[src/rtl/lc4_dx_pkg.sv]
// Shared LC4 definitions: opcodes, D/X stall codes and the X-stage control bundle.
// Imported by the decoder, the ALU and the D/X pipeline register.
package lc4_dx_pkg;

  typedef enum logic [3:0] {
    OP_BR      = 4'b0000,
    OP_ARITH   = 4'b0001,
    OP_CMP     = 4'b0010,
    OP_JSR     = 4'b0100,
    OP_LOGIC   = 4'b0101,
    OP_LDR     = 4'b0110,
    OP_STR     = 4'b0111,
    OP_RTI     = 4'b1000,
    OP_CONST   = 4'b1001,
    OP_SHIFT   = 4'b1010,
    OP_JMP     = 4'b1100,
    OP_HICONST = 4'b1101,
    OP_TRAP    = 4'b1111
  } lc4_opcode_e;

  localparam logic [1:0]  STALL_NONE     = 2'd0;
  localparam logic [1:0]  STALL_FLUSH    = 2'd2;
  localparam logic [1:0]  STALL_LOAD_USE = 2'd3;
  localparam logic [15:0] NOP_INSN       = 16'h0000;

  typedef struct packed {
    logic we;
    logic nzp_we;
    logic is_load;
    logic is_store;
    logic is_branch;
    logic is_control;
    logic valid;
  } x_ctrl_t;

  function automatic lc4_opcode_e lc4_opcode(input logic [15:0] insn);
    return lc4_opcode_e'(insn[15:12]);
  endfunction

endpackage

[src/rtl/lc4_bypass_mux.sv]
// Operand bypass for the X stage, zero latency: MX beats WX beats the registered value.
// Producers without both valid and we never forward; no backpressure.
module lc4_bypass_mux (
  input  logic [2:0]  rsel,
  input  logic [15:0] rdata,
  input  logic [2:0]  m_wsel,
  input  logic        m_we,
  input  logic        m_valid,
  input  logic [15:0] m_result,
  input  logic [2:0]  w_wsel,
  input  logic        w_we,
  input  logic        w_valid,
  input  logic [15:0] w_result,
  output logic [15:0] op_dat
);

  logic m_hit;
  logic w_hit;

  always_comb begin
    m_hit = m_valid & m_we & (m_wsel == rsel);
    w_hit = w_valid & w_we & (w_wsel == rsel);
    if (m_hit) begin
      op_dat = m_result;
    end else if (w_hit) begin
      op_dat = w_result;
    end else begin
      op_dat = rdata;
    end
  end

endmodule

[src/rtl/lc4_nbit_reg.sv]
// N-bit pipeline register cell, one-cycle latency; writes only when gwe and we are both high.
// Asynchronous active-high reset to RST_VAL.
module lc4_nbit_reg #(
  parameter int            N       = 16,
  parameter logic [N-1:0]  RST_VAL = '0
) (
  input  logic         clk,
  input  logic         rst,
  input  logic         gwe,
  input  logic         we,
  input  logic [N-1:0] d,
  output logic [N-1:0] q
);

  always_ff @(posedge clk or posedge rst) begin
    if (rst) begin
      q <= RST_VAL;
    end else if (gwe && we) begin
      q <= d;
    end
  end

endmodule

[src/rtl/lc4_dx_stage.sv]
// LC4 D->X pipeline register with MX/WX bypass, one-cycle latency, bypass adds none.
// Load-use raises o_stall (D holds, X gets a bubble); flush overrides it; gwe=0 freezes all state.
module lc4_dx_stage
  import lc4_dx_pkg::*;
(
  input  logic        clk,
  input  logic        rst,
  input  logic        gwe,
  input  logic [15:0] d_pc,
  input  logic [15:0] d_insn,
  input  logic [2:0]  d_r1sel,
  input  logic [2:0]  d_r2sel,
  input  logic [2:0]  d_wsel,
  input  logic        d_r1re,
  input  logic        d_r2re,
  input  logic        d_we,
  input  logic        d_nzp_we,
  input  logic        d_is_load,
  input  logic        d_is_store,
  input  logic        d_is_branch,
  input  logic        d_is_control,
  input  logic [15:0] d_r1data,
  input  logic [15:0] d_r2data,
  input  logic        d_valid,
  input  logic        flush,
  input  logic [2:0]  m_wsel,
  input  logic        m_we,
  input  logic        m_valid,
  input  logic [15:0] m_result,
  input  logic [2:0]  w_wsel,
  input  logic        w_we,
  input  logic        w_valid,
  input  logic [15:0] w_result,
  output logic        o_stall,
  output logic [15:0] x_pc,
  output logic [15:0] x_insn,
  output logic [15:0] x_r1data,
  output logic [15:0] x_r2data,
  output logic [2:0]  x_wsel,
  output logic [2:0]  x_r2sel,
  output logic        x_we,
  output logic        x_nzp_we,
  output logic        x_is_load,
  output logic        x_is_store,
  output logic        x_is_branch,
  output logic        x_is_control,
  output logic        x_valid,
  output logic [1:0]  x_stall_code
);

  logic [15:0] pc_d, pc_q;
  logic [15:0] insn_d, insn_q;
  logic [15:0] r1data_d, r1data_q;
  logic [15:0] r2data_d, r2data_q;
  logic [2:0]  r1sel_d, r1sel_q;
  logic [2:0]  r2sel_d, r2sel_q;
  logic [2:0]  wsel_d, wsel_q;
  x_ctrl_t     ctrl_d, ctrl_q;
  logic [1:0]  stall_code_d, stall_code_q;
  logic        load_use;

  // A store's data operand (r2) is consumed in M, where WM bypass covers it.
  always_comb begin
    load_use = ctrl_q.valid & ctrl_q.is_load & d_valid &
               ((d_r1re & (d_r1sel == wsel_q)) |
                (d_r2re & (d_r2sel == wsel_q) & ~d_is_store));
    o_stall  = load_use & ~flush;
  end

  // Bubbles still capture pc/selects/data so X never holds stale values.
  always_comb begin
    pc_d         = d_pc;
    r1sel_d      = d_r1sel;
    r2sel_d      = d_r2sel;
    wsel_d       = d_wsel;
    r1data_d     = d_r1data;
    r2data_d     = d_r2data;
    insn_d       = d_insn;
    ctrl_d       = '{we: d_we, nzp_we: d_nzp_we, is_load: d_is_load, is_store: d_is_store,
                     is_branch: d_is_branch, is_control: d_is_control, valid: d_valid};
    stall_code_d = STALL_NONE;
    if (flush) begin
      insn_d       = NOP_INSN;
      ctrl_d       = '0;
      stall_code_d = STALL_FLUSH;
    end else if (load_use) begin
      insn_d       = NOP_INSN;
      ctrl_d       = '0;
      stall_code_d = STALL_LOAD_USE;
    end
  end

  lc4_nbit_reg #(.N(16)) u_pc_reg (
    .clk(clk), .rst(rst), .gwe(gwe), .we(1'b1), .d(pc_d), .q(pc_q)
  );

  lc4_nbit_reg #(.N(16)) u_insn_reg (
    .clk(clk), .rst(rst), .gwe(gwe), .we(1'b1), .d(insn_d), .q(insn_q)
  );

  lc4_nbit_reg #(.N(16)) u_r1data_reg (
    .clk(clk), .rst(rst), .gwe(gwe), .we(1'b1), .d(r1data_d), .q(r1data_q)
  );

  lc4_nbit_reg #(.N(16)) u_r2data_reg (
    .clk(clk), .rst(rst), .gwe(gwe), .we(1'b1), .d(r2data_d), .q(r2data_q)
  );

  lc4_nbit_reg #(.N(3)) u_r1sel_reg (
    .clk(clk), .rst(rst), .gwe(gwe), .we(1'b1), .d(r1sel_d), .q(r1sel_q)
  );

  lc4_nbit_reg #(.N(3)) u_r2sel_reg (
    .clk(clk), .rst(rst), .gwe(gwe), .we(1'b1), .d(r2sel_d), .q(r2sel_q)
  );

  lc4_nbit_reg #(.N(3)) u_wsel_reg (
    .clk(clk), .rst(rst), .gwe(gwe), .we(1'b1), .d(wsel_d), .q(wsel_q)
  );

  lc4_nbit_reg #(.N($bits(x_ctrl_t))) u_ctrl_reg (
    .clk(clk), .rst(rst), .gwe(gwe), .we(1'b1), .d(ctrl_d), .q(ctrl_q)
  );

  // Reset leaves X looking like a flush bubble.
  lc4_nbit_reg #(.N(2), .RST_VAL(STALL_FLUSH)) u_stall_code_reg (
    .clk(clk), .rst(rst), .gwe(gwe), .we(1'b1), .d(stall_code_d), .q(stall_code_q)
  );

  lc4_bypass_mux u_byp_r1 (
    .rsel(r1sel_q), .rdata(r1data_q),
    .m_wsel(m_wsel), .m_we(m_we), .m_valid(m_valid), .m_result(m_result),
    .w_wsel(w_wsel), .w_we(w_we), .w_valid(w_valid), .w_result(w_result),
    .op_dat(x_r1data)
  );

  lc4_bypass_mux u_byp_r2 (
    .rsel(r2sel_q), .rdata(r2data_q),
    .m_wsel(m_wsel), .m_we(m_we), .m_valid(m_valid), .m_result(m_result),
    .w_wsel(w_wsel), .w_we(w_we), .w_valid(w_valid), .w_result(w_result),
    .op_dat(x_r2data)
  );

  always_comb begin
    x_pc         = pc_q;
    x_insn       = insn_q;
    x_wsel       = wsel_q;
    x_r2sel      = r2sel_q;
    x_we         = ctrl_q.we;
    x_nzp_we     = ctrl_q.nzp_we;
    x_is_load    = ctrl_q.is_load;
    x_is_store   = ctrl_q.is_store;
    x_is_branch  = ctrl_q.is_branch;
    x_is_control = ctrl_q.is_control;
    x_valid      = ctrl_q.valid;
    x_stall_code = stall_code_q;
  end

endmodule

[config.mk]
export PLATFORM = ihp-sg13g2
export DESIGN_NAME = lc4_dx_stage
export DESIGN_NICKNAME = d
export VERILOG_FILES = /design/src/rtl/lc4_dx_pkg.sv /design/src/rtl/lc4_bypass_mux.sv /design/src/rtl/lc4_nbit_reg.sv /design/src/rtl/lc4_dx_stage.sv
export SDC_FILE = /design/constraint.sdc
export NUM_CORES = 1
export LEC_CHECK = 0
export BUFFER_PORTS_ARGS = -buffer_cell sg13g2_buf_2
export CELL_PAD_IN_SITES_DETAIL_PLACEMENT = 0
export CELL_PAD_IN_SITES_GLOBAL_PLACEMENT = 1
export CORE_UTILIZATION = 39
export CTS_CLUSTER_DIAMETER = 60
export DETAILED_ROUTE_END_ITERATION = 6
export PLACE_DENSITY_LB_ADDON = 0.1
export SYNTH_ARGS = -nofsm -noshare
export SYNTH_HDL_FRONTEND = slang
export SYNTH_HIERARCHICAL = 1
export SYNTH_SLANG_ARGS = --single-unit
[constraint.sdc]
create_clock -name clk -period 2.1 [get_ports clk]
set_input_delay 0.42 -clock clk [delete_from_list [all_inputs] [get_ports clk]]
set_output_delay 0.42 -clock clk [all_outputs]
set_load 0.01 [all_outputs]
[ihp-sg13g2_excerpts/config.mk]
# From ihp-sg13g2/config.mk (excerpt)
# A value set with ?= is a default, which the design's own settings replace.
export DONT_USE_CELLS += \
sg13g2_lgcp_1 \
sg13g2_sighold \
sg13g2_slgcp_1 \
sg13g2_dfrbp_2
export MIN_ROUTING_LAYER    ?= Metal2
export MAX_ROUTING_LAYER    ?= Metal5
[ihp-sg13g2_excerpts/tech.lef]
# From ihp-sg13g2/lef/sg13g2_tech.lef (excerpt)
LAYER Metal1
  TYPE ROUTING ;
  DIRECTION HORIZONTAL ;
  PITCH 0.42 ;
  WIDTH 0.16 ;
END Metal1
LAYER Metal2
  TYPE ROUTING ;
  DIRECTION VERTICAL ;
  PITCH 0.48 ;
  WIDTH 0.20 ;
END Metal2
LAYER Metal3
  TYPE ROUTING ;
  DIRECTION HORIZONTAL ;
  PITCH 0.42 ;
  WIDTH 0.20 ;
END Metal3
LAYER Metal4
  TYPE ROUTING ;
  DIRECTION VERTICAL ;
  PITCH 0.48 ;
  WIDTH 0.20 ;
END Metal4
LAYER Metal5
  TYPE ROUTING ;
  DIRECTION HORIZONTAL ;
  PITCH 0.42 ;
  WIDTH 0.20 ;
END Metal5
# From ihp-sg13g2/lef/sg13g2_stdcell.lef (excerpt)
SITE CoreSite
  CLASS CORE ;
  SIZE 0.48 BY 3.78 ;
END CoreSite
[ihp-sg13g2_excerpts/setRC.tcl]
# From ihp-sg13g2/setRC.tcl (excerpt)
# Resistance in kohm and capacitance in pF, per um of wire. Final timing uses extracted values instead.
set_layer_rc -layer Metal2 -resistance 2.53519E-03 -capacitance 1.69121E-04
set_layer_rc -layer Metal3 -resistance 1.54329E-03 -capacitance 1.82832E-04
set_layer_rc -layer Metal4 -resistance 6.31424E-04 -capacitance 1.66454E-04
set_layer_rc -layer Metal5 -resistance 6.84051E-04 -capacitance 8.57431E-05
set_wire_rc -signal -resistance 2.07259E-03 -capacitance 1.73072E-04
set_wire_rc -clock -resistance 2.48603E-03 -capacitance 1.44812E-04
[ihp-sg13g2_excerpts/cells.lib]
/* Excerpt of the cell library that the flow read, with its values unchanged. Cells: for some kinds
   of gate, the type with the most total area after synthesis of the first run. It also covers part
   of the worst setup path after layout of the first run. Some of that path's arcs have their delay
   table, in full. Where several tables fit an arc's edges, the slowest sets its delay; tables that
   set no delay on this path are left out. Other cells, attributes and tables are omitted. */
/* ihp-sg13g2/lib/sg13g2_stdcell_typ_1p20V_25C.lib */
library (sg13g2_stdcell_typ_1p20V_25C) {
  delay_model : table_lookup;
  capacitive_load_unit (1,pf);
  leakage_power_unit : "1pW";
  time_unit : "1ns";
  voltage_unit : "1V";
  nom_temperature : 25;
  nom_voltage : 1.2;
  operating_conditions (sg13g2_stdcell_typ_1p20V_25C) {
    process : 1;
    temperature : 25;
    voltage : 1.2;
  }
  lu_table_template (TIMING_DELAY_7x7ds1) {
    variable_1 : input_net_transition;
    variable_2 : total_output_net_capacitance;
  }
  cell (sg13g2_buf_2) {
    area : 9.072;
    pin (X) {
      direction : "output";
      function : "A";
      max_capacitance : 0.6;
      timing () {
        related_pin : "A";
        timing_sense : positive_unate;
        timing_type : combinational;
        cell_fall (TIMING_DELAY_7x7ds1) {
          index_1 ("0.0186, 0.0966, 0.174, 0.3294, 0.6408, 1.263, 2.5074");
          index_2 ("0.001, 0.0468, 0.078, 0.1296, 0.216, 0.36, 0.6");
          values ( \
            "0.0610477, 0.122568, 0.157706, 0.215185, 0.311077, 0.470558, 0.736255", \
            "0.0973287, 0.160149, 0.195372, 0.252816, 0.348678, 0.508213, 0.773823", \
            "0.121182, 0.185907, 0.221283, 0.278717, 0.374545, 0.533945, 0.799671", \
            "0.154834, 0.224317, 0.259635, 0.317004, 0.4127, 0.572011, 0.837483", \
            "0.200369, 0.278554, 0.314848, 0.371552, 0.466412, 0.625818, 0.890958", \
            "0.25536, 0.348347, 0.386094, 0.442896, 0.537948, 0.696205, 0.961124", \
            "0.323575, 0.436744, 0.478766, 0.539276, 0.635419, 0.794093, 1.05872" \
          );
        }
      }
    }
    pin (A) {
      direction : "input";
      capacitance : 0.00261926;
      rise_capacitance : 0.002663;
      fall_capacitance : 0.00257552;
    }
  }
  cell (sg13g2_buf_8) {
    area : 23.5872;
    cell_leakage_power : 692.69;
    pin (X) {
      direction : "output";
      function : "A";
      max_capacitance : 2.4;
    }
    pin (A) {
      direction : "input";
      capacitance : 0.00856578;
      rise_capacitance : 0.00870885;
      fall_capacitance : 0.00842272;
    }
  }
  cell (sg13g2_dfrbpq_1) {
    area : 48.9888;
    cell_leakage_power : 510.516;
    pin (Q) {
      direction : "output";
      function : "IQ";
      max_capacitance : 0.3;
      timing () {
        related_pin : "CLK";
        timing_sense : non_unate;
        timing_type : rising_edge;
        cell_fall (TIMING_DELAY_7x7ds1) {
          index_1 ("0.0186, 0.0966, 0.174, 0.3294, 0.6408, 1.263, 2.5074");
          index_2 ("0.001, 0.0234, 0.039, 0.0648, 0.108, 0.18, 0.3");
          values ( \
            "0.154285, 0.209118, 0.243731, 0.300859, 0.396453, 0.555453, 0.820278", \
            "0.191894, 0.246853, 0.281603, 0.338701, 0.434144, 0.593605, 0.857955", \
            "0.217177, 0.272107, 0.306819, 0.363899, 0.459339, 0.618299, 0.883161", \
            "0.253708, 0.308658, 0.343414, 0.400468, 0.495945, 0.654813, 0.919667", \
            "0.304544, 0.359502, 0.394272, 0.451322, 0.546755, 0.705678, 0.97054", \
            "0.373717, 0.428682, 0.463415, 0.520528, 0.615938, 0.774976, 1.03977", \
            "0.460282, 0.51517, 0.549932, 0.607023, 0.702482, 0.861511, 1.12629" \
          );
        }
      }
    }
    pin (CLK) {
      direction : "input";
      capacitance : 0.00276968;
      rise_capacitance : 0.00296935;
      fall_capacitance : 0.00253673;
    }
    pin (D) {
      direction : "input";
      capacitance : 0.00141962;
      rise_capacitance : 0.00140953;
      fall_capacitance : 0.00142972;
    }
    pin (RESET_B) {
      direction : "input";
      capacitance : 0.00508666;
      rise_capacitance : 0.00509659;
      fall_capacitance : 0.00507838;
    }
    ff (IQ,IQN) {
      clear : "RESET_B'";
      clocked_on : "CLK";
      next_state : "D";
    }
  }
  cell (sg13g2_mux2_1) {
    area : 18.144;
    cell_leakage_power : 246.339;
    pin (X) {
      direction : "output";
      function : "(!S*A0)+(S*A1)";
      max_capacitance : 0.3;
    }
    pin (A0) {
      direction : "input";
      capacitance : 0.00278055;
      rise_capacitance : 0.00282301;
      fall_capacitance : 0.00273808;
    }
    pin (A1) {
      direction : "input";
      capacitance : 0.00288461;
      rise_capacitance : 0.0029269;
      fall_capacitance : 0.00284232;
    }
    pin (S) {
      direction : "input";
      capacitance : 0.00505031;
      rise_capacitance : 0.00509659;
      fall_capacitance : 0.00500403;
    }
  }
  cell (sg13g2_nor3_1) {
    area : 9.072;
    cell_leakage_power : 95.0841;
    pin (Y) {
      direction : "output";
      function : "!(A+B+C)";
      max_capacitance : 0.3;
    }
    pin (A) {
      direction : "input";
      capacitance : 0.00301098;
      rise_capacitance : 0.00297013;
      fall_capacitance : 0.00305182;
    }
    pin (B) {
      direction : "input";
      capacitance : 0.00302226;
      rise_capacitance : 0.00301265;
      fall_capacitance : 0.00303188;
    }
    pin (C) {
      direction : "input";
      capacitance : 0.00289876;
      rise_capacitance : 0.00297618;
      fall_capacitance : 0.00282134;
    }
  }
  cell (sg13g2_xor2_1) {
    area : 14.5152;
    pin (X) {
      direction : "output";
      function : "(A^B)";
      max_capacitance : 0.3;
      timing () {
        related_pin : "A";
        timing_sense : positive_unate;
        timing_type : combinational;
        when : "!B";
        cell_fall (TIMING_DELAY_7x7ds1) {
          index_1 ("0.0186, 0.0966, 0.174, 0.3294, 0.6408, 1.263, 2.5074");
          index_2 ("0.001, 0.0234, 0.039, 0.0648, 0.108, 0.18, 0.3");
          values ( \
            "0.0876569, 0.14919, 0.184604, 0.242274, 0.338195, 0.498148, 0.764441", \
            "0.116582, 0.179129, 0.214719, 0.272396, 0.368409, 0.528318, 0.794548", \
            "0.136023, 0.200303, 0.236138, 0.293985, 0.390034, 0.549977, 0.81617", \
            "0.163493, 0.231387, 0.267732, 0.325972, 0.422253, 0.582286, 0.848592", \
            "0.200369, 0.275194, 0.312101, 0.370525, 0.467085, 0.627113, 0.893646", \
            "0.24492, 0.331652, 0.371307, 0.431074, 0.527331, 0.686868, 0.953072", \
            "0.297372, 0.403567, 0.447461, 0.510673, 0.610219, 0.771022, 1.03849" \
          );
        }
      }
    }
    pin (A) {
      direction : "input";
      capacitance : 0.00574527;
      rise_capacitance : 0.00581365;
      fall_capacitance : 0.00567688;
    }
    pin (B) {
      direction : "input";
      capacitance : 0.00513561;
      rise_capacitance : 0.00521677;
      fall_capacitance : 0.00505445;
    }
  }
}
* Yosys cells after proc, flatten, opt, wreduce, memory -nomap -nowiden
Cells that the tools add are included.
** Storage, ports and cells
- Flip-flop bits (word level) :: 82
- Bits of input ports :: 128
- Output and inout port bits :: 80
- Word-level logic and storage cells :: 41
** Operators by class
- Equality and inequality tests :: 6
- Multiplexer cells :: 10
- Bitwise operators :: 16
** Operator list (count)
- 16-bit 2-to-1 mux :: 6
- 3-bit == test :: 6
- 7-bit 2-to-1 mux :: 2
- 1-bit bitwise AND :: 13
- 2-bit 2-to-1 mux :: 2
- 1-bit inverter :: 2
- 1-bit OR :: 1

* Longest topological paths before layout
Gate-level depths: netlist of the first run.
- Depth after elaboration :: 7
- Gate-level depth with buffers :: 6
- Mapped depth without buffers :: 6

* Modules after synthesis
The synthesis of the first run kept the hierarchy.
** Modules (own cells, without submodules)
- lc4_nbit_reg (u_insn_reg ...) :: times used 4, cells each 35, area each 1124.9 µm², seq. area each 783.8 µm²
- lc4_bypass_mux :: times used 2, cells each 44, area each 763.9 µm², seq. area each 0.0 µm²
- lc4_nbit_reg (u_r1sel_reg ...) :: times used 3, cells each 8, area each 217.7 µm², seq. area each 147.0 µm²
- lc4_dx_stage :: times used 1, cells each 65, area each 571.5 µm², seq. area each 0.0 µm²
- lc4_nbit_reg (u_ctrl_reg) :: times used 1, cells each 16, area each 486.3 µm², seq. area each 342.9 µm²
- lc4_nbit_reg (u_stall_code_reg) :: times used 1, cells each 8, area each 159.7 µm², seq. area each 98.0 µm²

* Worst setup path after synthesis of the first run
OpenSTA, ideal clock, no wires.
- Kind :: in2out
- Start point :: input w_wsel[2]
- End point :: output x_r2data[10]
- Arrival :: 1338 ps
- Data required time :: 1680 ps
- Path slack :: 342 ps
- Stages :: 5
- Buffers on the path :: 1
- Path through :: xor2_1 nor4_2 buf_8 mux2_1 mux2_1
** On the way
- Word-level cells in the longest chain between the ends :: 4
** Ends and longest elaborated chain
- start: declaration :: line lc4_dx_stage.sv:30 : input logic [2:0] w_wsel,
- 3-bit == test :: line lc4_bypass_mux.sv:22 : w_hit = w_valid & w_we & (w_wsel == rsel);
- 1-bit bitwise AND :: line lc4_bypass_mux.sv:22
- 16-bit 2-to-1 mux :: line lc4_bypass_mux.sv:25 : end else if (w_hit) begin
- 16-bit 2-to-1 mux :: line lc4_bypass_mux.sv:23 : if (m_hit) begin
- end: declaration :: line lc4_dx_stage.sv:38 : output logic [15:0] x_r2data,
No other way between the ends.

* Final worst setup path of the first run
- Start point :: register u_r1sel_reg.q[1]
- End point :: output x_r1data[1]
** On the way
- Word-level cells in the longest chain between the ends :: 4
** Ends and longest elaborated chain
- start: declaration :: line lc4_nbit_reg.sv:12 : output logic [N-1:0] q
- start signal: assignment :: line lc4_nbit_reg.sv:17 : q <= RST_VAL;
- start signal: assignment :: line lc4_nbit_reg.sv:19 : q <= d;
- 3-bit == test :: line lc4_bypass_mux.sv:22
- 1-bit bitwise AND :: line lc4_bypass_mux.sv:22
- 16-bit 2-to-1 mux :: line lc4_bypass_mux.sv:25
- 16-bit 2-to-1 mux * :: line lc4_bypass_mux.sv:23
- end: declaration :: line lc4_dx_stage.sv:37 : output logic [15:0] x_r1data,
Mark *: on every way between the ends. The rest lies on a longest branch, timed or not.

* The excerpt's cells in the synthesized netlist of the first run
** Cells by type
- dfrbpq_1 :: count 82, total area 4017.1 µm²
- mux2_1 :: count 109, total area 1977.7 µm²
- nor3_1 :: count 23, total area 208.7 µm²
- buf_8 :: count 8, total area 188.7 µm²
- xor2_1 :: count 10, total area 145.2 µm²
- types not in the excerpt (16) :: count 109, total area 1360.8 µm²
- all cells :: count 341, total area 7898.1 µm²

* Slew, load and delay along the final worst setup path of the first run
Loads are pin plus wire capacitance. Wire resistance can move a delay away from a plain table lookup.
** Launch
- Kind :: reg2out
- Launch clock arrival :: 0.2892 ns
** Arc by arc
- dfrbpq_1 :: pins CLK -> Q, transitions rise -> fall, wire delay to the input 0.0000 ns, input transition 0.0276 ns, fanout 3, load capacitance 0.0272 pF, arc delay 0.2216 ns, output arrival 0.5108 ns
- xor2_1 :: pins A -> X, transitions fall -> fall, wire delay to the input 0.0006 ns, input transition 0.0891 ns, fanout 1, load capacitance 0.0071 pF, arc delay 0.1308 ns, output arrival 0.6422 ns
- nor4_2 :: pins B -> Y, transitions fall -> rise, wire delay to the input 0.0001 ns, input transition 0.0685 ns, fanout 3, load capacitance 0.0283 pF, arc delay 0.2866 ns, output arrival 0.9289 ns
- buf_4 :: pins A -> X, transitions rise -> rise, wire delay to the input 0.0008 ns, input transition 0.2862 ns, fanout 8, load capacitance 0.0650 pF, arc delay 0.2295 ns, output arrival 1.1593 ns
- mux2_2 :: pins S -> X, transitions rise -> fall, wire delay to the input 0.0017 ns, input transition 0.0869 ns, fanout 1, load capacitance 0.0083 pF, arc delay 0.2018 ns, output arrival 1.3628 ns
- mux2_1 :: pins A0 -> X, transitions fall -> fall, wire delay to the input 0.0001 ns, input transition 0.0438 ns, fanout 1, load capacitance 0.0045 pF, arc delay 0.1192 ns, output arrival 1.4821 ns
- buf_2 :: pins A -> X, transitions fall -> fall, wire delay to the input 0.0000 ns, input transition 0.0390 ns, fanout 1, load capacitance 0.0137 pF, arc delay 0.0876 ns, output arrival 1.5697 ns
** At the end point
- Arrival :: 1.5699 ns
- Data required time :: 1.6800 ns
- Path slack :: 0.1101 ns

==> summary.md, run 1 <==
| Metric | Value |
|---|---|
| Crit path launch type | register |
| Max Cap Viol | 0 |
| Mux cell area share after synthesis | about 34% |
| Global-route wire length before repair | ~28,000 um |
| Yosys top cell area share | 50.86% |
| Status | finished with violations |
| Via count | roughly 3,300 |
| Chip Width | 177.3 um |
| Distinct cell type count of the synthesized netlist | 21 |
| Total die area | ~31,000 sq um |
| Syn-to-layout area delta | 36.37% |
| PortBufs | about 210 |
| Vias in the first global route | 3,873 |
| Crit-path max FO | 8 |
| Metal2 WL | 9344 um |
| Post-DRT Antenna Nets | 0 |
| Largest family of logic cells by synthesized area | multiplexers |
| Critical path, cell by cell | xor2_1 -> nor4_2 -> buf_4 -> mux2_2 -> mux2_1 -> buf_2 |
| Register area | between 4000 and 5000 sq um |
| Worst-margin pin slew | 372.9 ps |
| Setup bufs post-CTS | 0 |
| Final min period | 1990 ps |
| Top Family by Delay on Critical Path | buffers and inverters |
| Final Net Count | 728 |
| Mapped Area | 7898 sq um |
| Routed wire length | 18,450 um |
| Io pins | 208 |
| Hold Buf Count CTS | 0 |
| Iter 0 DRT Violations | 97 |
| Detailed placement HPWL | 15,460 um |
| Buf/Inv on CP | 2 |
| HP Class | reg -> reg |
| Sequential area share after synthesis | 50.86% |
| Clock buffer depth | 2 |
| Fill cell count | 1,123 |
| Pin count of the biggest net entering global routing | 17 |
| R2R Setup Slk | 690 ps |
| Synth top area cells | dfrbpq_1 (51%), mux2_1 (25%), mux2_2 (9.1%) |
| Cell taking the most area after synthesis | dfrbpq_1 |
| Clock Latency Late Sink | ~300 ps |
| Headroom to the max-slew limit | 85.13% |
| Max VDD drop | 3064 uV |
| H-Tree Depth | 4 |
| #FFs+latches synth | 82 |
| WL per Instance | 30.15 um |
| Residual DRC | 0 |
| Lkg Pwr | 0.6428 uW |
| RePlAce Congestion | around 0.57 |
| Metal4 wire length | 55 um |
| Clock Pin Slew Worst Setup and Hold Paths | about 30 ps |
| TritonCTS Buffers | 17 |
| Compound-Gate Fraction of Synth Area | less than 1% |
| Synth warn | 14 |
| Post-synthesis xor/xnor area fraction | ~3.3% |
| Worst Path Class, Setup | reg -> out |
| Vias per cell | between 5 and 6 |
| Critical Path AT | 1570 ps |
| RSZ-0062 raised after global routing | false |
| Commonest non-fill, non-tap cells in the layout | buf_2 (210), mux2_1 (109), dfrbpq_1 (82) |
| Site row count | 37 |
| Root cell of the clock tree | buf_8 |
| Req. time, crit path | approximately 1700 ps |
| Failing checks | fanout limit |
| Area of the multi-input gates | roughly 3500 sq um |
| Sink Count | 82 |
| Pwr dens | roughly 450 nW/um^2 |
| Gr ovfl total | 0 |
| Tcrit/Tclk final | 94.76% |
| Initial cell density of the core | 39.88% |
| Antenna cells | 0 |
| Max-fanout violation count | 1 |
| # resized after CTS | 0 |
| Most common cell after layout, fill and taps aside | buf_2 |
| CP max stage cell | nor4_2 |
| # setup viols final | 0 |
| Syn Area/Cell | approximately 23 sq um |
| Antenna violations before repair | 0 |
| Final Hold Viols | 0 |
| Core area | between 15,000 and 20,000 sq um |
| Syn Inst Count | 341 |
| Tap Cells | 0 |
| Worst path max stage delay | around 290 ps |
| Fmax | 502.5 MHz |
| Chip height | between 150 and 200 um |
| Metal3 wire length | between 9000 and 10,000 um |
| Critical path capture point type | output pin |
| Design Area, Final | 10,770 sq um |
| First drt pass iteration count | 4 |
| Dpl cell area | 9945 sq um |
| Fin Clk Skew | ~8.3 ps |
| Setup TNS | 0 ps |
| Share of cells above drive strength 1 | 46.24% |
| Max Slew Vio Count | 0 |
| TritonCTS clock tree | done |
| Simple-gate share of the synthesized area | approximately 6.2% |
| GRT Overall Usage | 8.023% |
==> metrics by stage <==
step	setup slack [ps]	power (uW)	hold slack (ps)	cells	utilization, %
global placement	161.2	3211	303.9	581	50.22
finish	110.1	4865	309.5	612	54.38
detailed placement	147.7	3218	307.9	581	50.22
global route	7.628	5052	287.5	612	54.38
CTS	86.66	4911	299.0	612	54.38
floorplan	341.6	2869	298.8	350	-
==> cells in the mapped netlist <==
| master | instances |
|---|---|
| mux2_1 | 109 |
| dfrbpq_1 | 82 |
| mux2_2 | 36 |
| inv_1 | 33 |
| nor3_1 | 23 |
| xor2_1 | 10 |
| nand2_2 | 9 |
| buf_8 | 8 |
| xnor2_1 | 8 |
| buf_1 | 5 |
| nand3_1 | 3 |
| nand2_1 | 2 |
| nand4_1 | 2 |
| nor2b_1 | 2 |
| nor3_2 | 2 |
| nor4_2 | 2 |
| a21oi_1 | 1 |
| a21oi_2 | 1 |
| and3_1 | 1 |
| or2_2 | 1 |
| tiehi | 1 |
==> layout make-up <==
cell class	count	share of cell area (%)
inverters	33	1.668
clock buffers	17	6.958
repair buffers	244	20.49
flip-flops and latches	82	37.30
multi-input cells	212	32.21
tie cells	10	0.6739
clock inverters	14	0.7075
==> power breakdown <==
group / switching, uW / internal, uW
clock network: 515 / 1160
logic: 290 / 462
registers: 86.0 / 2350
total: 891 / 3970
==> metal layers <==
layer / track usage, % / vias up / share of wire [%]
Metal4: 0 / 0 / 0.30
Metal3: 13.83 / 10 / 49
Metal5: 0 / - / 0
Metal2: 18.71 / 1475 / 51
Metal1: - / 1774 / -
==> path summary, 6_finish.rpt <==
path,start,to,depth (start not counted)
setup / recovery,u_r1sel_reg/q[1],x_r1data[1],6
hold / removal,u_stall_code_reg/q[1],u_stall_code_reg/q[1],2
setup reg to reg,u_wsel_reg/q[0],u_insn_reg/q[6],7
hold reg to reg,u_stall_code_reg/q[1],u_stall_code_reg/q[1],2
max in group asynchronous,rst,u_insn_reg/q[10],4
min in group asynchronous,rst,u_r1data_reg/q[12],2
==> registers in the layout (all words and copies together) (netlist names) <==
name and cells:
u_ctrl_reg/q 7, u_wsel_reg/q 3, u_r2data_reg/q 16, u_r2sel_reg/q 3, u_pc_reg/q 16, u_insn_reg/q 16, u_r1sel_reg/q 3, u_r1data_reg/q 16
u_stall_code_reg/q 2
==> kinds of logic (layout without fill, tap and decap cells) <==
kind of cell / after synthesis / after routing
compound gates: 2 / 2
xor+xnor: 18 / 18
buf+inv: 46 / 308
flops: 82 / 82
mux: 145 / 145
other cells: 1 / 10
simple gates: 47 / 47
==> worst min-delay path, cell delays in order (launching register included) <==
cell	delay [ps]
dfrbpq_1	160
inv_1	50
a21oi_1	60
(Power assumes the default switching activity.)
==> inputs of run 2 (changes only) <==
- CORE_UTILIZATION: 39 -> 30
- SETUP_SLACK_MARGIN: not set -> 0.5
==> run 2 against run 1 <==
Net effect:
- the run still ends with fanout limit unresolved
- via count up 1.4%
- die area up 24%
- routed wire length up 10%
- cell area up 4.2%
- register-to-register slack worse by 70 ps
- global-route usage down 1.0 points
- utilization down 11 points
- critical path depth up 2
- maximum frequency up 9.8%
- critical path type is now in -> out
- highest routed layer unchanged
==> summary.md, run 2 (same netlist as run 1, synthesis figures left out) <==
| Metric | Value |
|---|---|
| Clock Latency Late Sink | 300 ps (about the same) |
| Global-route wire length before repair | 29,630 um (was 27,660 um) |
| Headroom to the max-slew limit | 90.32% (was 85.13%) |
| Initial cell density of the core | 30.75% (was 39.88%) |
| Routed wire length | 20,290 um (was 18,450 um) |
| Crit-path max FO | 4 (was 8) |
| Max Slew Vio Count | 0 (unchanged) |
| Setup TNS | 0 ps (unchanged) |
| Root cell of the clock tree | buf_8 (unchanged) |
| Worst-margin pin slew | 242.7 ps (was 372.9 ps) |
| Vias in the first global route | 3,819 (was 3,873) |
| Metal4 wire length | 107 um (was 55 um) |
| Clock Pin Slew Worst Setup and Hold Paths | 30 ps (about the same) |
| Iter 0 DRT Violations | 75 (was 97) |
| Setup ws final | 287.6 ps (was 110.1 ps) |
| GRT Overall Usage | 7.027% (was 8.023%) |
| Io pins | 208 (unchanged) |
| Critical path, cell by cell | buf_2 -> xor2_1 -> nor4_2 -> buf_8 -> buf_8 -> mux2_2 -> mux2_1 -> buf_2 (was xor2_1 -> nor4_2 -> buf_4 -> mux2_2 -> mux2_1 -> buf_2) |
| Failing checks | fanout limit (unchanged) |
| RePlAce Congestion | 0.5846 (was 0.5704) |
| Chip Width | 197.3 um (was 177.3 um) |
| Max VDD drop | 6469 uV (was 3064 uV) |
| Final Hold Viols | 0 (unchanged) |
| Hold Buf Count CTS | 0 (unchanged) |
| Residual DRC | 0 (unchanged) |
| PortBufs | 207 (unchanged) |
| Status | finished with violations (unchanged) |
| Gr ovfl total | 0 (unchanged) |
| Sink Count | 82 (unchanged) |
| Critical path capture point type | output pin (unchanged) |
| Critical Path AT | 1390 ps (was 1570 ps) |
| Req. time, crit path | 1680 ps (about the same) |
| Post-DRT Antenna Nets | 0 (unchanged) |
| Most common cell after layout, fill and taps aside | buf_2 (unchanged) |
| RSZ-0062 raised after global routing | true (was false) |
| Core area | 25,680 sq um (was 19,800 sq um) |
| TritonCTS clock tree | done (unchanged) |
| WL per Instance | 32.01 um (was 30.15 um) |
| TritonCTS Buffers | 17 (unchanged) |
| Vias per cell | 5.215 (was 5.325) |
| Pre-CTS WS | 182.7 ps (was 147.7 ps) |
| Syn-to-layout area delta | 42.15% (was 36.37%) |
| Commonest non-fill, non-tap cells in the layout | buf_2 (208), mux2_1 (109), dfrbpq_1 (73) (was buf_2 (210), mux2_1 (109), dfrbpq_1 (82)) |
| Cells after DPL | 578 (was 581) |
| Max-fanout violation count | 1 (unchanged) |
| # setup viols final | 0 (unchanged) |
| Antenna cells | 0 (unchanged) |
| Final hold slack | 291.8 ps (was 309.5 ps) |
| Clock buffer depth | 2 (unchanged) |
| Site row count | 42 (was 37) |
| Fin Clk Skew | 1.190 ps (was 8.338 ps) |
| Crit path launch type | input port (was register) |
| Final non-filler cell total | 634 (was 612) |
| Tcrit/Tclk final | 86.30% (was 94.76%) |
| Metal3 wire length | 9698 um (was 9049 um) |
| Final min period | 1812 ps (was 1990 ps) |
| Pwr dens | 439.3 nW/um^2 (was 451.7 nW/um^2) |
| Worst Path Class, Setup | in -> out (was reg -> out) |
| First drt pass iteration count | 4 (unchanged) |
| Buf/Inv on CP | 4 (was 2) |
| Final Net Count | 750 (was 728) |
| Metal2 WL | 10,490 um (was 9344 um) |
| Chip height | 197.3 um (was 177.3 um) |
| Total die area | 38,910 sq um (was 31,440 sq um) |
| Top Family by Delay on Critical Path | buffers and inverters (unchanged) |
| Fmax | 551.8 MHz (was 502.5 MHz) |
| Pin count of the biggest net entering global routing | 17 (unchanged) |
| Detailed placement HPWL | 16,510 um (was 15,460 um) |
| Share of cells above drive strength 1 | 47.48% (was 46.24%) |
| CP max stage cell | nor4_2 (unchanged) |
| Via count | 3,306 (was 3,259) |
| Antenna violations before repair | 0 (unchanged) |
| Max Cap Viol | 0 (unchanged) |
| Tap Cells | 0 (unchanged) |
| HP Class | reg -> reg (unchanged) |
| Total power | 4933 uW (was 4865 uW) |
| H-Tree Depth | 4 (unchanged) |
| Worst path max stage delay | 180 ps (was 290 ps) |
| Lkg Pwr | 0.9878 uW (was 0.6428 uW) |
-- run 2: power breakdown --
group	internal (uW)	switching [uW]
logic	490	309
registers	2360	80.5
clock network	1160	533
-- run 2: metal layers --
layer / vias up / GRT usage [%] / part of all wire [%]
Metal5: - / 0 / 0
Metal4: 0 / 0 / 0.53
Metal2: 1478 / 16.39 / 52
Metal3: 6 / 12.12 / 48
Metal1: 1822 / - / -
-- run 2: worst paths after layout --
| check | from | to | slack, ps | cells after the start |
|---|---|---|---|---|
| setup / recovery | w_wsel[1] | x_r2data[2] | 290 | 8 |
| hold / removal | u_stall_code_reg/q[1] | u_stall_code_reg/q[1] | 290 | 2 |
| setup reg to reg | u_wsel_reg/q[1] | u_stall_code_reg/q[0] | 620 | 13 |
| hold reg to reg | u_stall_code_reg/q[1] | u_stall_code_reg/q[1] | 290 | 2 |
| max in group asynchronous | rst | u_insn_reg/q[11] | 1110 | 4 |
| min in group asynchronous | rst | u_pc_reg/q[15] | 430 | 2 |
-- run 2: timing repair --
action | CTS | global route
endpoints found under the setup margin | 33 | 41
setup buffers | 12 | 13
pin swaps | 8 | 6
gates resized for setup | 29 | 5
-- run 2: final cells by class --
class,instances,area [sq um]
Fill cell,1580,14450
Sequential cell,82,4033
Multi-Input combinational cell,212,3473
Timing Repair Buffer,266,2644
Clock buffer,17,749.3
Inverter,33,179.6
Clock inverter,14,76.20
Tie cell,10,72.58
-- run 2: worst min-delay path, cell delays in order (launching register included) --
cell and delay [ps]:
dfrbpq_1 170, inv_1 40, a21oi_1 60
-- run 2: per-stage QoR --
| step | area [sq um] | util (%) |
|---|---|---|
| 2_1_floorplan | 7963 | - |
| 3_3_place_gp | 9907 | 38.58 |
| 3_5_place_dp | 9907 | 38.58 |
| 4_1_cts | 11080 | 43.16 |
| 5_1_grt | 11230 | 43.72 |
| 6_report | 11230 | 43.72 |
==> inputs of run 3 (changes only) <==
- CORE_UTILIZATION: 30 -> 39
==> run 3 against run 2 <==
Net effect:
- the run still ends with fanout limit unresolved
- hold slack improved by 14 ps
- sequential power about the same
- die area decreased by 19%
- critical path type is now reg -> out
==> summary.md, run 3 (same netlist as run 1, synthesis figures left out) <==
| Metric | Value |
|---|---|
| Status | finished with violations (unchanged) |
| Failing checks | fanout limit (unchanged) |
| Global-route wire length before repair | 28,370 um (was 29,630 um) |
| Setup TNS | 0 ps (unchanged) |
| Hold Buf Count CTS | 0 (unchanged) |
| Detailed placement HPWL | 15,630 um (was 16,510 um) |
| Most common cell after layout, fill and taps aside | buf_2 (unchanged) |
| Fin Clk Skew | 1.081 ps (was 1.190 ps) |
| HP Class | reg -> reg (unchanged) |
| Gr ovfl total | 0 (unchanged) |
| Fraction of power consumed by the clock network | 34.2% (was 34.3%) |
| GRT Overall Usage | 8.270% (was 7.027%) |
| Crit-path max FO | 6 (was 4) |
| Crit path launch type | register (was input port) |
| Residual DRC | 0 (unchanged) |
| WL per Instance | 30.39 um (was 32.01 um) |
| Via count | 3,329 (was 3,306) |
| Critical path capture point type | output pin (unchanged) |
| Cell Int Power | 4007 uW (was 4009 uW) |
| Syn-to-layout area delta | 41.53% (was 42.15%) |
| Worst Path Class, Setup | reg -> out (was in -> out) |
| RePlAce Congestion | 0.5676 (was 0.5846) |
| Antenna violations before repair | 0 (unchanged) |
| Metal3 wire length | 8901 um (was 9698 um) |
| Headroom to the max-slew limit | 90.73% (was 90.32%) |
| Iter 0 DRT Violations | 86 (was 75) |
| Total die area | 31,440 sq um (was 38,910 sq um) |
| Req. time, crit path | 1680 ps (about the same) |
| H-Tree Depth | 4 (unchanged) |
| Sink Count | 82 (unchanged) |
| Io pins | 208 (unchanged) |
| Final Hold Viols | 0 (unchanged) |
| Pwr dens | 439.9 nW/um^2 (was 439.3 nW/um^2) |
| Worst-margin pin slew | 232.5 ps (was 242.7 ps) |
| P_sw | 909.7 uW (was 922.9 uW) |
| Chip Width | 177.3 um (was 197.3 um) |
| Max VDD drop | 4157 uV (was 6469 uV) |
| Clock Pin Slew Worst Setup and Hold Paths | 30 ps (about the same) |
| Pin count of the biggest net entering global routing | 17 (unchanged) |
| Critical Path AT | 1370 ps (was 1390 ps) |
| Core area | 19,800 sq um (was 25,680 sq um) |
| Initial cell density of the core | 39.88% (was 30.75%) |
| Final Net Count | 746 (was 750) |
| Final hold slack | 306.2 ps (was 291.8 ps) |
| TritonCTS clock tree | done (unchanged) |
| Sw frac | 18.50% (was 18.71%) |
| Lkg Pwr | 0.6314 uW (was 0.9878 uW) |
| Metal2 WL | 10,210 um (was 10,490 um) |
| Fmax | 559.1 MHz (was 551.8 MHz) |
| Combinational power share | 16.2% (about the same) |
| Root cell of the clock tree | buf_8 (unchanged) |
| Share of cells above drive strength 1 | 48.41% (was 47.48%) |
| Metal4 wire length | 30 um (was 107 um) |
| Vias in the first global route | 3,856 (was 3,819) |
| First drt pass iteration count | 4 (unchanged) |
| Vias per cell | 5.284 (was 5.215) |
| Fill cell count | 1,084 (was 1,580) |
| Tap Cells | 0 (unchanged) |
| Max Cap Viol | 0 (unchanged) |
| Routed wire length | 19,150 um (was 20,290 um) |
| Chip height | 177.3 um (was 197.3 um) |
| Proportion of power drawn by flip-flops and latches | 49.6% (was 49.5%) |
| RSZ-0062 raised after global routing | true (unchanged) |
| Clock buffer depth | 2 (unchanged) |
| Site row count | 37 (was 42) |
| Commonest non-fill, non-tap cells in the layout | buf_2 (213), mux2_1 (109), dfrbpq_1 (73) (was buf_2 (208), mux2_1 (109), dfrbpq_1 (73)) |
| Max Slew Vio Count | 0 (unchanged) |
| Max-fanout violation count | 1 (unchanged) |
| PortBufs | 207 (unchanged) |
| Antenna cells | 0 (unchanged) |
| Post-DRT Antenna Nets | 0 (unchanged) |
| TritonCTS Buffers | 17 (unchanged) |
| Final min period | 1788 ps (was 1812 ps) |
| Clock Latency Late Sink | 290 ps (was 300 ps) |
| # setup viols final | 0 (unchanged) |
| Tcrit/Tclk final | 85.17% (was 86.30%) |
run 3: changes by cell type in the layout (fill, tap and decap cells not counted), sizes merged:
| cell | before | now |
|---|---|---|
| buf | 283 | 279 |
run 3: metal layers:
layer	GRT usage (%)	up-vias	part of all wire (%)
Metal2	19.70	1516	53
Metal4	0	0	0.16
Metal1	-	1809	-
Metal5	0	-	0
Metal3	13.93	4	46
run 3: worst max-delay path, stage by stage, from the launching register on:
cell	delay, ps
dfrbpq_2	190
xor2_1	100
nor4_2	190
buf_8	140
buf_16	80
mux2_2	170
mux2_1	120
buf_2	90
run 3: power groups by stage:
stage	combinational (uW)	clock [uW]	sequential, uW
global route	860	1790	2460
floorplan	417	0	2450
CTS	799	1720	2440
global placement	750	0	2450
detailed placement	761	0	2460
finish	795	1680	2440
run 3: through the flow:
step	worst slack [ps]	instances	instance area [sq um]	total power [uW]	util (%)
6_report	311.5	630	11180	4918	56.45
4_1_cts	267.3	627	11140	4961	56.24
2_1_floorplan	346.5	350	7963	2869	-
5_1_grt	208.1	630	11180	5106	56.45
3_5_place_dp	164.7	582	9934	3217	50.16
3_3_place_gp	190.3	582	9934	3205	50.16
run 3: repair_timing:
item / 4_1_cts / 5_1_grt
endpoints found under the setup margin: 33 / 33
pin swaps: 10 / 9
resized for setup: 32 / 3
setup buffers: 14 / 3
run 3: cell type report:
type                    count  area, sq um  area share (%)
inverters                  33        179.6           1.607
clock buffers              17        749.3           6.703
repair buffers            262         2595           23.21
clock inverters            14        76.20          0.6817
multi-input cells         212         3473           31.07
flip-flops and latches     82         4033           36.08
tie cells                  10        72.58          0.6492
run 3: path summary, 6_finish.rpt:
kind / to / depth (start not counted) / startpoint / slack [ps]
max reg2reg: u_insn_reg/q[9] / 8 / u_wsel_reg/q[1] / 690
min in group asynchronous: u_pc_reg/q[4] / 2 / rst / 400
max: x_r2data[4] / 7 / u_r2sel_reg/q[1] / 310
max in group asynchronous: u_insn_reg/q[10] / 4 / rst / 1130
min reg2reg: u_stall_code_reg/q[1] / 2 / u_stall_code_reg/q[1] / 310
min: u_stall_code_reg/q[1] / 2 / u_stall_code_reg/q[1] / 310
